<file path="config.mk">
export PLATFORM = ihp-sg13g2
export DESIGN_NAME = data_memory_storer
export DESIGN_NICKNAME = d
export VERILOG_FILES = /design/src/rtl/data_memory_storer.sv
export SDC_FILE = /design/constraint.sdc
export NUM_CORES = 1
export LEC_CHECK = 0
export BUFFER_PORTS_ARGS = -buffer_cell sg13g2_buf_2
export CAP_MARGIN = 20
export CORE_MARGIN = 22
export CORE_UTILIZATION = 48
export DETAILED_ROUTE_END_ITERATION = 8
export PLACE_DENSITY = 0.84
export SLEW_MARGIN = 0
export SYNTH_ARGS = -nofsm -noshare
export SYNTH_HDL_FRONTEND = slang
export SYNTH_SLANG_ARGS = --single-unit
</file>
<file path="constraint.sdc">
create_clock -name clk_in -period 0.9 [get_ports clk_in]
set_input_delay 0.18 -clock clk_in [delete_from_list [all_inputs] [get_ports clk_in]]
set_output_delay 0.18 -clock clk_in [all_outputs]
set_load 0.01 [all_outputs]
</file>
<file path="src/rtl/data_memory_storer.sv">
// data_memory_storer
//
// Store side of the data-memory path. Takes one store request at a time from
// the MEM stage and commits it to a word-wide RAM that has no byte enables.
// Word stores are written straight through. Byte and halfword stores read the
// target word, merge the new lane into it, and write the whole word back.
// Misaligned requests raise a one-cycle flag and never touch the RAM.
//
// Ports
//   clk_in          sole clock, rising edge
//   reset_n_in      asynchronous active-low reset
//   req_valid_in    store request present
//   req_ready_out   block idle; a request is accepted on valid && ready
//   addr_in         byte address of the store
//   data_in         right-justified store data
//   size_in         00 byte, 01 half, 1x word
//   done_out        one-cycle pulse during the RAM write cycle
//   misaligned_out  one-cycle pulse for a rejected misaligned request
//   mem_addr_out    RAM word address (captured addr[31:2])
//   mem_re_out      RAM read strobe; mem_rdata_in is valid the next cycle
//   mem_rdata_in    RAM read data
//   mem_we_out      RAM write strobe; commits at the end of the cycle
//   mem_wdata_out   RAM write data

module data_memory_storer (
    input  logic        clk_in,
    input  logic        reset_n_in,
    input  logic        req_valid_in,
    output logic        req_ready_out,
    input  logic [31:0] addr_in,
    input  logic [31:0] data_in,
    input  logic [1:0]  size_in,
    output logic        done_out,
    output logic        misaligned_out,
    output logic [29:0] mem_addr_out,
    output logic        mem_re_out,
    input  logic [31:0] mem_rdata_in,
    output logic        mem_we_out,
    output logic [31:0] mem_wdata_out
);

    typedef enum logic [2:0] {
        IDLE,
        READ,
        MERGE,
        WRITE,
        ERROR
    } state_t;

    state_t      state_q, state_d;
    logic [31:0] addr_q;
    logic [31:0] data_q;
    logic [1:0]  size_q;
    logic [31:0] merged_q, merged_d;
    logic        accept;

    assign accept = req_valid_in && (state_q == IDLE);

    // Next-state selection. At accept the size/alignment combination picks
    // the path: aligned words write directly, halfwords and bytes go through
    // the read-modify-write sequence, anything misaligned goes to ERROR.
    // size_in[1] set means a word store (2'b10 is treated as a word).
    always_comb begin
        state_d = state_q;
        case (state_q)
            IDLE: begin
                if (accept) begin
                    if (size_in[1]) begin
                        state_d = (addr_in[1:0] == 2'b00) ? WRITE : ERROR;
                    end else if (size_in[0]) begin
                        state_d = addr_in[0] ? ERROR : READ;
                    end else begin
                        state_d = READ;
                    end
                end
            end
            READ:    state_d = MERGE;
            MERGE:   state_d = WRITE;
            WRITE:   state_d = IDLE;
            ERROR:   state_d = IDLE;
            default: state_d = IDLE;
        endcase
    end

    // Lane merge: the RAM word arrives in MERGE (one cycle after the read
    // strobe), and only the addressed byte/halfword lane is replaced.
    always_comb begin
        merged_d = mem_rdata_in;
        if (size_q[0]) begin
            if (addr_q[1]) merged_d[31:16] = data_q[15:0];
            else           merged_d[15:0]  = data_q[15:0];
        end else begin
            case (addr_q[1:0])
                2'd0:    merged_d[7:0]   = data_q[7:0];
                2'd1:    merged_d[15:8]  = data_q[7:0];
                2'd2:    merged_d[23:16] = data_q[7:0];
                default: merged_d[31:24] = data_q[7:0];
            endcase
        end
    end

    // State and request capture. The request registers only load on accept,
    // which keeps mem_addr_out stable for the whole operation.
    always_ff @(posedge clk_in or negedge reset_n_in) begin
        if (!reset_n_in) begin
            state_q  <= IDLE;
            addr_q   <= '0;
            data_q   <= '0;
            size_q   <= '0;
            merged_q <= '0;
        end else begin
            state_q <= state_d;
            if (accept) begin
                addr_q <= addr_in;
                data_q <= data_in;
                size_q <= size_in;
            end
            if (state_q == MERGE) begin
                merged_q <= merged_d;
            end
        end
    end

    // Outputs decode from the state register only, so asserting reset drops
    // every strobe immediately rather than at the next edge.
    always_comb begin
        req_ready_out  = (state_q == IDLE);
        mem_re_out     = (state_q == READ);
        mem_we_out     = (state_q == WRITE);
        done_out       = (state_q == WRITE);
        misaligned_out = (state_q == ERROR);
        mem_addr_out   = addr_q[31:2];
        mem_wdata_out  = '0;
        if (state_q == WRITE) begin
            mem_wdata_out = size_q[1] ? data_q : merged_q;
        end
    end

endmodule

</file>
---- Yosys cells after proc, flatten, opt, wreduce, memory -nomap -nowiden ----
Cells that the tools add are included.
word-level totals
  bits in registers ....................... 101
  input bits .............................. 101
  logic and storage cells ................. 32
operators by class
  equal/unequal tests ..................... 7
  mux-type cells .......................... 15
  reduce and logical (&&, ||, !) cells .... 5
operators by type and width
  cell                  number
  $mux W32              3
  $mux W16              2
  $mux W8               4
  $mux W3               5
  $pmux W3 S3           1
  $eq A3 B2 Y1 const B  2
  $logic_not A2 Y1      2
  $eq A3 B1 Y1 const B  1
  $eq A3 B3 Y1 const B  1
  $logic_not A3 Y1      1
  $reduce_or A3 Y1      1
  $eq A2 B1 Y1 const B  1
  $eq A2 B2 Y1 const B  1
  $ne A2 B1 Y1 const B  1
  $logic_and A1 B1 Y1   1

---- Depth between registers and ports, before layout ----
Gate-level depths: netlist of the first run.
  depth after elaboration ................. 5
  depth in mapped cells ................... 6

---- Worst setup path after synthesis of the first run ----
No wires, ideal clock.
  kind .................................... flip-flop to output port
  start ................................... register state_q[0]
  end ..................................... output mem_we_out
  arrival time ............................ 0.779 ns
  required time ........................... 0.720 ns
  path slack .............................. -0.059 ns
  stages on the path, launching flop included .. 6
  buffers on the path ..................... 2
  cell sequence ........................... dfrbpq_1 -> nor2b_1 -> nand2_1 -> buf_1 -> inv_1 -> buf_1
on the way
  word-level cells in the longest chain between the ends .. 1
ends and longest elaborated chain
  element                 line  RTL
  from (decl)             50    state_t state_q, state_d;
  from (signal assigned)  112   state_q <= state_d;
  $eq A3 B2 Y1            -
  to (decl)               38    output logic mem_we_out,
No other way between the ends.

---- Worst setup path in the final report of the first run ----
  start ................................... register state_q[0]
  end ..................................... output mem_wdata_out[28]
on the way
  word-level cells in the longest chain between the ends .. 2
ends and longest elaborated chain
  element       line  RTL
  $eq A3 B2 Y1  134   if (state_q == WRITE) begin
  $mux W32      134
  to (decl)     39    output logic [31:0] mem_wdata_out
No other way between the ends.

==> impl_metrics.json, run 1 <==
{
  "failed_checks": "fanout limit, setup timing",
  "synth_fp_nets": 601,
  "path_delay_family": "buffers and inverters",
  "cpMostUsedCell": "buf_8",
  "n_antenna_cell": 0,
  "wl_per_cell_um": 30.9,
  "synthDominantCellAreaShare_pct": 52.2,
  "clkTransAtPathRegs_ns": 0.03,
  "cpPeakStageDelay_ns": 0.18,
  "skew_ns": 0.00432,
  "clock_latency_ns": 0.29,
  "dieArea_um2": 34000,
  "grt_max_degree": 17,
  "cts_tree": "built",
  "cts_buffers": 17,
  "viasPerCell": 5.82,
  "core_um2": 19100,
  "route.detailed.drc": 0,
  "irDropWorstVdd_mv": 23.1,
  "setup_viol": 135,
  "crit_type": "reg -> out",
  "drive_above_1_share_pct": 41.1,
  "crit_arrival_ns": 1.03,
  "p_leak_uw": 0.498,
  "cts_root_buf": "buf_8",
  "final_cells": 738,
  "clockBufferDepth": 2,
  "antenna_found_initial": 0,
  "hp-class": "in -> reg",
  "drtIter0Drc": 265,
  "start_kind": "flip-flop",
  "grt_pass1_vias": 4525,
  "grt_use_total_pct": 8.80,
  "hold_viol": 0,
  "drv_fanout": 1,
  "num_tap_cells": 0,
  "drt-total-wl_um": 22800,
  "setup.worst_path.end_class": "primary output",
  "drv_slew": 0,
  "clock-sinks": 101,
  "synth.area.top_cells": "dfrbpq_1, mux2_1, buf_1",
  "place_ws_ns": -0.0865,
  "syn_area_um2": 9480,
  "grt_setup_unrepaired": "yes",
  "max_freq_mhz": 827,
  "critPathRequiredTime_ns": 0.72,
  "setup_ws_ns": -0.309,
  "grt_remaining_overflow": 0,
  "syn_area_per_cell_um2": 19.0,
  "drv_cap": 0,
  "p_per_area_nw_per_um2": 1830,
  "rows": 36,
  "fin_crit_ns": 1.21,
  "netlist_instances": 500,
  "dp.cells": 694,
  "rrSetupSlack_ns": -0.15,
  "ys_ff_latch": 101,
  "finalPower_uw": 24400,
  "die_h_um": 185,
  "die_w_um": 185,
  "cts_max_level": 4,
  "area_growth_pct": 40.4,
  "place_congestion": 0.563,
  "first_pass_iters": 4,
  "dp.final_hpwl_um": 17800,
  "status": "complete, but fails checks",
  "crit_buf_inv": 3,
  "min_period_over_period_pct": 134,
  "yosysTopAreaCell": "dfrbpq_1",
  "grt_pass1_wl_um": 33400,
  "critical_path_peak_fanout": 5,
  "cp_cell_sequence": "nor2b_2 -> nand2_2 -> buf_8 -> buf_8 -> nor2_2 -> buf_2",
  "ys_warn_count": 1,
  "layout.nets": 830,
  "io-pin-count": 168,
  "ys_seq_area_share_pct": 52.2,
  "ys_types": 18,
  "slew_headroom_pct": 92.2,
  "slowest_stage": "dfrbpq_2",
  "ctsHoldBuffers": 0,
  "worst_slew_pin_slew_ns": 0.195,
  "num_vias": 4292,
  "drtAntennaViolNets": 0,
  "initial_core_util_pct": 49.7,
  "port_buffers": 167
}
[final timing paths]
kind | startpoint | endpoint | cells past startpoint
setup / recovery | state_q[0] | mem_wdata_out[28] | 6
hold / removal | data_in[15] | data_q[15] | 2
setup reg to reg | state_q[0] | addr_q[6] | 7
hold reg to reg | merged_q[15] | merged_q[15] | 2
max in group asynchronous | reset_n_in | data_q[11] | 3
min in group asynchronous | reset_n_in | merged_q[13] | 1
[synth_stat cells]
| cell | instances |
|---|---|
| a21o_1 | 1 |
| inv_1 | 4 |
| nand3_1 | 17 |
| buf_8 | 5 |
| dfrbpq_1 | 101 |
| buf_4 | 5 |
| buf_1 | 49 |
| a21oi_1 | 35 |
| nor2b_1 | 34 |
| mux2_1 | 114 |
| buf_2 | 7 |
| nand2b_1 | 17 |
| nor3_2 | 1 |
| and2_1 | 1 |
| o21ai_1 | 35 |
| nand2_1 | 36 |
| nand2_2 | 1 |
| nor2_1 | 37 |
[cell usage in the layout, fill, tap and decap left out, drive strengths merged, types with 15 or more instances in the layout]
master | netlist | layout
nand2b | 17 | 17
nand2 | 37 | 37
nor2 | 37 | 37
nand3 | 17 | 17
mux2 | 114 | 114
dfrbpq | 101 | 101
a21oi | 35 | 35
buf | 66 | 293
inv | 4 | 15
o21ai | 35 | 35
nor2b | 34 | 34
[metrics by stage]
step                      util (%)  area [um2]  hold WS, ns  setup TNS (ns)
after floorplan                  -        9500        0.260          -0.751
after global placement        60.0       11500        0.274          -0.534
after global routing          69.8       13300       0.0467          -30.43
after CTS                     67.9       12900       0.0570          -18.92
final                         69.8       13300       0.0755          -22.12
after detailed placement      60.0       11500        0.277           -2.89
[final cells by class]
cell class / count / area (um2)
flip-flops and latches: 101 / 4960
inverters: 4 / 27.2
multi-input cells: 329 / 4050
clock buffers: 17 / 749
fillers: 820 / 5770
clock inverters: 11 / 59.9
repair buffers: 276 / 3470
[flip-flops by register name, indices dropped and copies added (netlist names)]
signal,cells
state_q,3
data_q,32
size_q,2
addr_q,32
merged_q,32
[metal layers]
layer | share of wire [%] | track usage (%) | routed length [um] | vias up
Metal5 | 0 | 0 | 0 | -
Metal4 | 3.0 | 0.0931 | 685 | 0
Metal3 | 42 | 13.3 | 9510 | 107
Metal2 | 55 | 23.0 | 12600 | 1962
Metal1 | - | - | - | 2223
[worst register-to-register path, delay by kind of cell (launching register included)]
family	cells	stage delay (ns)
flops	1	0.18
mux	1	0.13
buf+inv	4	0.39
simple gates	2	0.23
[cell families after synthesis]
| logic type | count (synthesis) | share of synthesized area (%) |
|---|---|---|
| buffers and inverters | 70 | 6.66 |
| multiplexers | 114 | 21.8 |
| AND/OR/NAND/NOR | 144 | 12.5 |
| flip-flops | 101 | 52.2 |
| AO/OA/AOI/OAI | 71 | 6.83 |
[report_power, final]
part           internal, uW  switching [uW]
Sequential             9280            1120
Combinational          6040            3920
Clock                  2700            1350
Total                 18000            6400
[repair_timing]
item / 4_1_cts / 5_1_grt
setup buffers: 10 / 7
pin swaps: 25 / 28
endpoints found under the hold margin: 0 / 0
setup endpoints to repair: 128 / 135
resized for setup: 88 / 41
Power figures use the tool's default switching activity.
==> inputs of run 2 (changes only) <==
Settings changed: CORE_UTILIZATION 48 to 53, PLACE_DENSITY 0.84 to 0.88.
Clock period 0.9 ns to 1.35 ns, I/O delays scaled along.
==> run 2 against run 1 <==
Effect of this change:
- the flow finishes with violations (fanout limit)
- sequential power down 33%
- clock skew up 0.0048 ns
- combinational power down 45%
- via count down 3.1%
- wire length down 5.1%
- first-iteration DRC count up 12%
- sequential share of layout area up 4.3 points
- critical path depth unchanged
- core utilization down 2.2 points
- critical path type unchanged
- largest cell class unchanged
==> impl_metrics.json, run 2 (synthesis gave the netlist of run 1 again) <==
{
  "status": "complete, but fails checks",
  "failed_checks": "fanout limit",
  "first_pass_iters": 4,
  "crit_arrival_ns": 1.08,
  "power_frac_comb_pct": 38.9,
  "grt_use_total_pct": 9.10,
  "drtAntennaViolNets": 0,
  "hold_start": "data_in[13]",
  "skew_ns": 0.00911,
  "final_cells": 703,
  "place_congestion": 0.563,
  "worst_slew_pin_slew_ns": 0.359,
  "clock-sinks": 101,
  "start_kind": "flip-flop",
  "dieArea_um2": 31600,
  "dp.final_hpwl_um": 17200,
  "final_cell_mix": "buf_2, mux2_1, dfrbpq_1",
  "route.detailed.drc": 0,
  "num_tap_cells": 0,
  "detailed_place.area_um2": 10900,
  "r2r_start": "state_q[0]",
  "seqPwrFrac_pct": 49.3,
  "design_area_um2": 11900,
  "core_um2": 17700,
  "p_per_area_nw_per_um2": 1180,
  "initial_core_util_pct": 53.7,
  "drv_cap": 0,
  "clkTransAtPathRegs_ns": 0.04,
  "setup_viol": 0,
  "drv_slew": 0,
  "ff2ff_path_depth": 6,
  "whs_path_depth": 2,
  "cts_root_buf": "buf_4",
  "die_w_um": 178,
  "min_period_over_period_pct": 99.8,
  "die_h_um": 178,
  "drtIter0Drc": 296,
  "slew_headroom_pct": 85.7,
  "drive_above_1_share_pct": 37.1,
  "setup.worst_path.end_class": "primary output",
  "cts_max_level": 4,
  "antenna_found_initial": 0,
  "layout.nets": 795,
  "dp.cells": 667,
  "critical_path_peak_fanout": 8,
  "p_leak_uw": 0.455,
  "hold_end": "data_q[13]",
  "hold_viol": 0,
  "num_vias": 4157,
  "fin_crit_ns": 1.35,
  "grt_remaining_overflow": 0,
  "rows": 35,
  "drv_fanout": 1,
  "grt_max_degree": 17,
  "clockBufferDepth": 2,
  "grt_setup_unrepaired": "yes",
  "crit_type": "reg -> out",
  "clock_latency_ns": 0.34,
  "rrSetupSlack_ns": 0.15,
  "reg.largest.list": "addr_q x32, data_q x32, merged_q x32",
  "area_growth_pct": 25.9,
  "port_buffers": 167,
  "grt_pass1_wl_um": 31500,
  "irDropWorstVdd_mv": 11.5,
  "whs_ns": 0.120,
  "power_switching_uw": 3900,
  "cts_buffers": 17,
  "hp-class": "in -> reg",
  "critPathRequiredTime_ns": 1.08,
  "cts_tree": "built",
  "n_antenna_cell": 0,
  "wl_per_cell_um": 30.8,
  "switching_share_pct": 27.8,
  "drt-total-wl_um": 21700,
  "r2r-end": "addr_q[12]",
  "grt_pass1_vias": 4290,
  "p_int_uw": 10100,
  "io-pin-count": 168,
  "power_frac_clock_pct": 11.8,
  "viasPerCell": 5.91,
  "mostFrequentLayoutCell": "buf_2",
  "max_freq_mhz": 743
}
==> run 2: stage by stage <==
stage	setup slack, ns	setup TNS [ns]	util (%)	power [uW]
after floorplan	0.301	0	-	10300
after global placement	0.209	0	61.9	11500
after detailed placement	0.160	0	61.9	11700
after CTS	-0.0113	-0.0313	66.3	13800
after global routing	-0.0880	-2.16	67.6	14700
final	0.00324	0	67.6	14000
==> run 2: area by class of cell <==
class / instances / area, um2
Fill cell: 823 / 5720
Sequential cell: 101 / 4960
Multi-Input combinational cell: 329 / 4060
Timing Repair Buffer: 241 / 2430
Clock buffer: 17 / 392
Clock inverter: 11 / 59.9
Inverter: 4 / 34.5
==> run 2: power groups by stage <==
stage	Clock (uW)	Combinational (uW)	Sequential, uW
global route	1790	5900	7040
global placement	0	4600	6880
CTS	1690	5170	6910
finish	1660	5450	6920
detailed placement	0	4760	6950
floorplan	0	3710	6580
==> run 2: worst max path at each step <==
stage,from,depth (start not counted),endpoint
final,state_q[0],6,mem_wdata_out[13]
after global routing,state_q[0],6,mem_wdata_out[13]
after CTS,state_q[0],6,mem_wdata_out[16]
after detailed placement,state_q[0],6,mem_wdata_out[25]
after global placement,state_q[1],5,data_q[12]
after floorplan,state_q[0],5,mem_we_out
==> run 2: critical path: stages (launching register included) <==
cell and delay, ns:
dfrbpq_2 0.19, nor2b_2 0.12, nand2_2 0.09, buf_8 0.12, buf_16 0.08, nor2_2 0.05
buf_2 0.09
==> run 2: per-layer routing <==
| metal | GRT usage, % | wire length, um |
|---|---|---|
| Metal2 | 24.1 | 11600 |
| Metal3 | 13.3 | 8890 |
| Metal4 | 0.348 | 1160 |
| Metal5 | 0 | 0 |
==> run 2: timing repair <==
item                       in CTS  in global routing
resized for setup              50                 35
setup endpoints to repair      34                 35
hold buffers                    0                  0
setup buffers                   8                  0
pin swaps                      11                 19
==> inputs of run 3 (changes only) <==
Settings changed: CORE_ASPECT_RATIO from default to 0.9.
==> run 3 against run 2 <==
Effect of this change:
- the flow still finishes with violations (fanout limit)
- sequential power hardly changed
- global-route usage hardly changed
- flip-flop and latch count stayed put
- largest power group unchanged
==> impl_metrics.json, run 3 (synthesis gave the netlist of run 1 again) <==
{
  "dp.cells": 671,
  "n_antenna_cell": 0,
  "detailed_place.area_um2": 11000,
  "p_leak_uw": 0.443,
  "reg.largest.list": "addr_q x32, data_q x32, merged_q x32",
  "ctsHoldBuffers": 0,
  "crit_type": "reg -> out",
  "wl_per_cell_um": 31.0,
  "drv_cap": 0,
  "area_growth_pct": 29.3,
  "p_per_area_nw_per_um2": 1220,
  "setup_viol": 0,
  "drt-metal2-wl_um": 11600,
  "wl_metal3_um": 9490,
  "irDropWorstVdd_mv": 16.8,
  "final_cells": 709,
  "start_kind": "flip-flop",
  "first_pass_iters": 5,
  "cts_root_buf": "buf_8",
  "cts_tree": "built",
  "setup.worst_path.end_class": "primary output",
  "layout.nets": 801,
  "dp.final_hpwl_um": 17400,
  "skew_ns": 0.0162,
  "finalPower_uw": 15000,
  "drt-total-wl_um": 22000,
  "drtIter0Drc": 278,
  "fin_crit_ns": 1.32,
  "grt_pass1_wl_um": 31800,
  "hp-class": "in -> reg",
  "clock-sinks": 101,
  "grt_use_total_pct": 9.12,
  "drive_above_1_share_pct": 36.4,
  "status": "complete, but fails checks",
  "critical_path_peak_fanout": 8,
  "die_w_um": 185,
  "design_area_um2": 12300,
  "failed_checks": "fanout limit",
  "topRoutingLayerUsed": "Metal5",
  "initial_core_util_pct": 54.0,
  "die_h_um": 171,
  "drtAntennaViolNets": 0,
  "drv_slew": 0,
  "min_period_over_period_pct": 98.0,
  "io-pin-count": 168,
  "crit_arrival_ns": 1.05,
  "grt_max_degree": 17,
  "num_tap_cells": 0,
  "cts_max_level": 4,
  "clock_latency_ns": 0.30,
  "grt_pass1_vias": 4251,
  "drv_fanout": 1,
  "critPathRequiredTime_ns": 1.08,
  "rrSetupSlack_ns": 0.12,
  "place_congestion": 0.573,
  "max_freq_mhz": 756,
  "cts_buffers": 17,
  "antenna_found_initial": 0,
  "hold_viol": 0,
  "route.metal4.wl_um": 829,
  "core_um2": 17500,
  "clockBufferDepth": 2,
  "dieArea_um2": 31600,
  "grt_setup_unrepaired": "yes",
  "port_buffers": 167,
  "worst_slew_pin_slew_ns": 0.387,
  "clkTransAtPathRegs_ns": 0.03,
  "route.detailed.drc": 0,
  "rows": 33,
  "fin_setup_tns_ns": 0,
  "num_vias": 4211,
  "grt_remaining_overflow": 0,
  "final_cell_mix": "buf_2, mux2_1, dfrbpq_1",
  "slew_headroom_pct": 84.6,
  "viasPerCell": 5.94,
  "mostFrequentLayoutCell": "buf_2"
}
## run 3: cell types whose count changed in the layout (fill, tap and decap cells not counted), moves of 3 or more
cell / delta
a21oi_1: +5
nor2_1: +6
buf_2: +6
buf_16: +13
buf_8: -10
a21oi_2: -5
buf_1: -3
nor2_2: -6
## run 3: routing by layer
layer / global-route usage, % / vias to the layer above
Metal5: 0 / -
Metal4: 0 / 4
Metal3: 14.1 / 144
Metal2: 23.5 / 1912
Metal1: - / 2151
## run 3: path summary, 6_finish.rpt
check,start,to,cells past startpoint
setup / recovery,size_q[1],mem_wdata_out[19],6
hold / removal,data_in[8],data_q[8],2
setup reg to reg,state_q[0],data_q[15],7
hold reg to reg,merged_q[14],merged_q[14],2
max in group asynchronous,reset_n_in,merged_q[10],5
min in group asynchronous,reset_n_in,data_q[18],1
## run 3: repair_timing
item / CTS / global route
setup buffers: 8 / 3
resized for setup: 19 / 53
pin swaps: 0 / 5
setup endpoints to repair: 31 / 35
gates cloned: 0 / 0
## run 3: area by class of cell
| type | instances | area, um2 |
|---|---|---|
| clock buffers | 17 | 749 |
| clock inverters | 11 | 59.9 |
| fillers | 770 | 5280 |
| inverters | 4 | 21.8 |
| multi-input cells | 329 | 4010 |
| flip-flops and latches | 101 | 4960 |
| repair buffers | 247 | 2460 |
## run 3: power by group
group,internal [uW],switching (uW)
clock,1800,899
sequential,6180,738
combinational,2960,2380
total,10900,4010
## run 3: per-stage QoR
| stage | utilization [%] | worst slack (ns) | hold WS [ns] |
|---|---|---|---|
| final | 69.9 | 0.0273 | 0.160 |
| after global routing | 69.9 | -0.0371 | 0.115 |
| after CTS | 68.1 | 0.00552 | 0.137 |
| after detailed placement | 62.7 | 0.0996 | 0.275 |
| after global placement | 62.6 | 0.194 | 0.269 |
| after floorplan | - | 0.301 | 0.260 |
## run 3: worst max-delay path, stage by stage, from the launching register on
cell and delay [ns]:
dfrbpq_2 0.22, buf_4 0.13, buf_4 0.12, nor2b_1 0.04, a21oi_1 0.10, nor2_2 0.06, buf_2 0.09
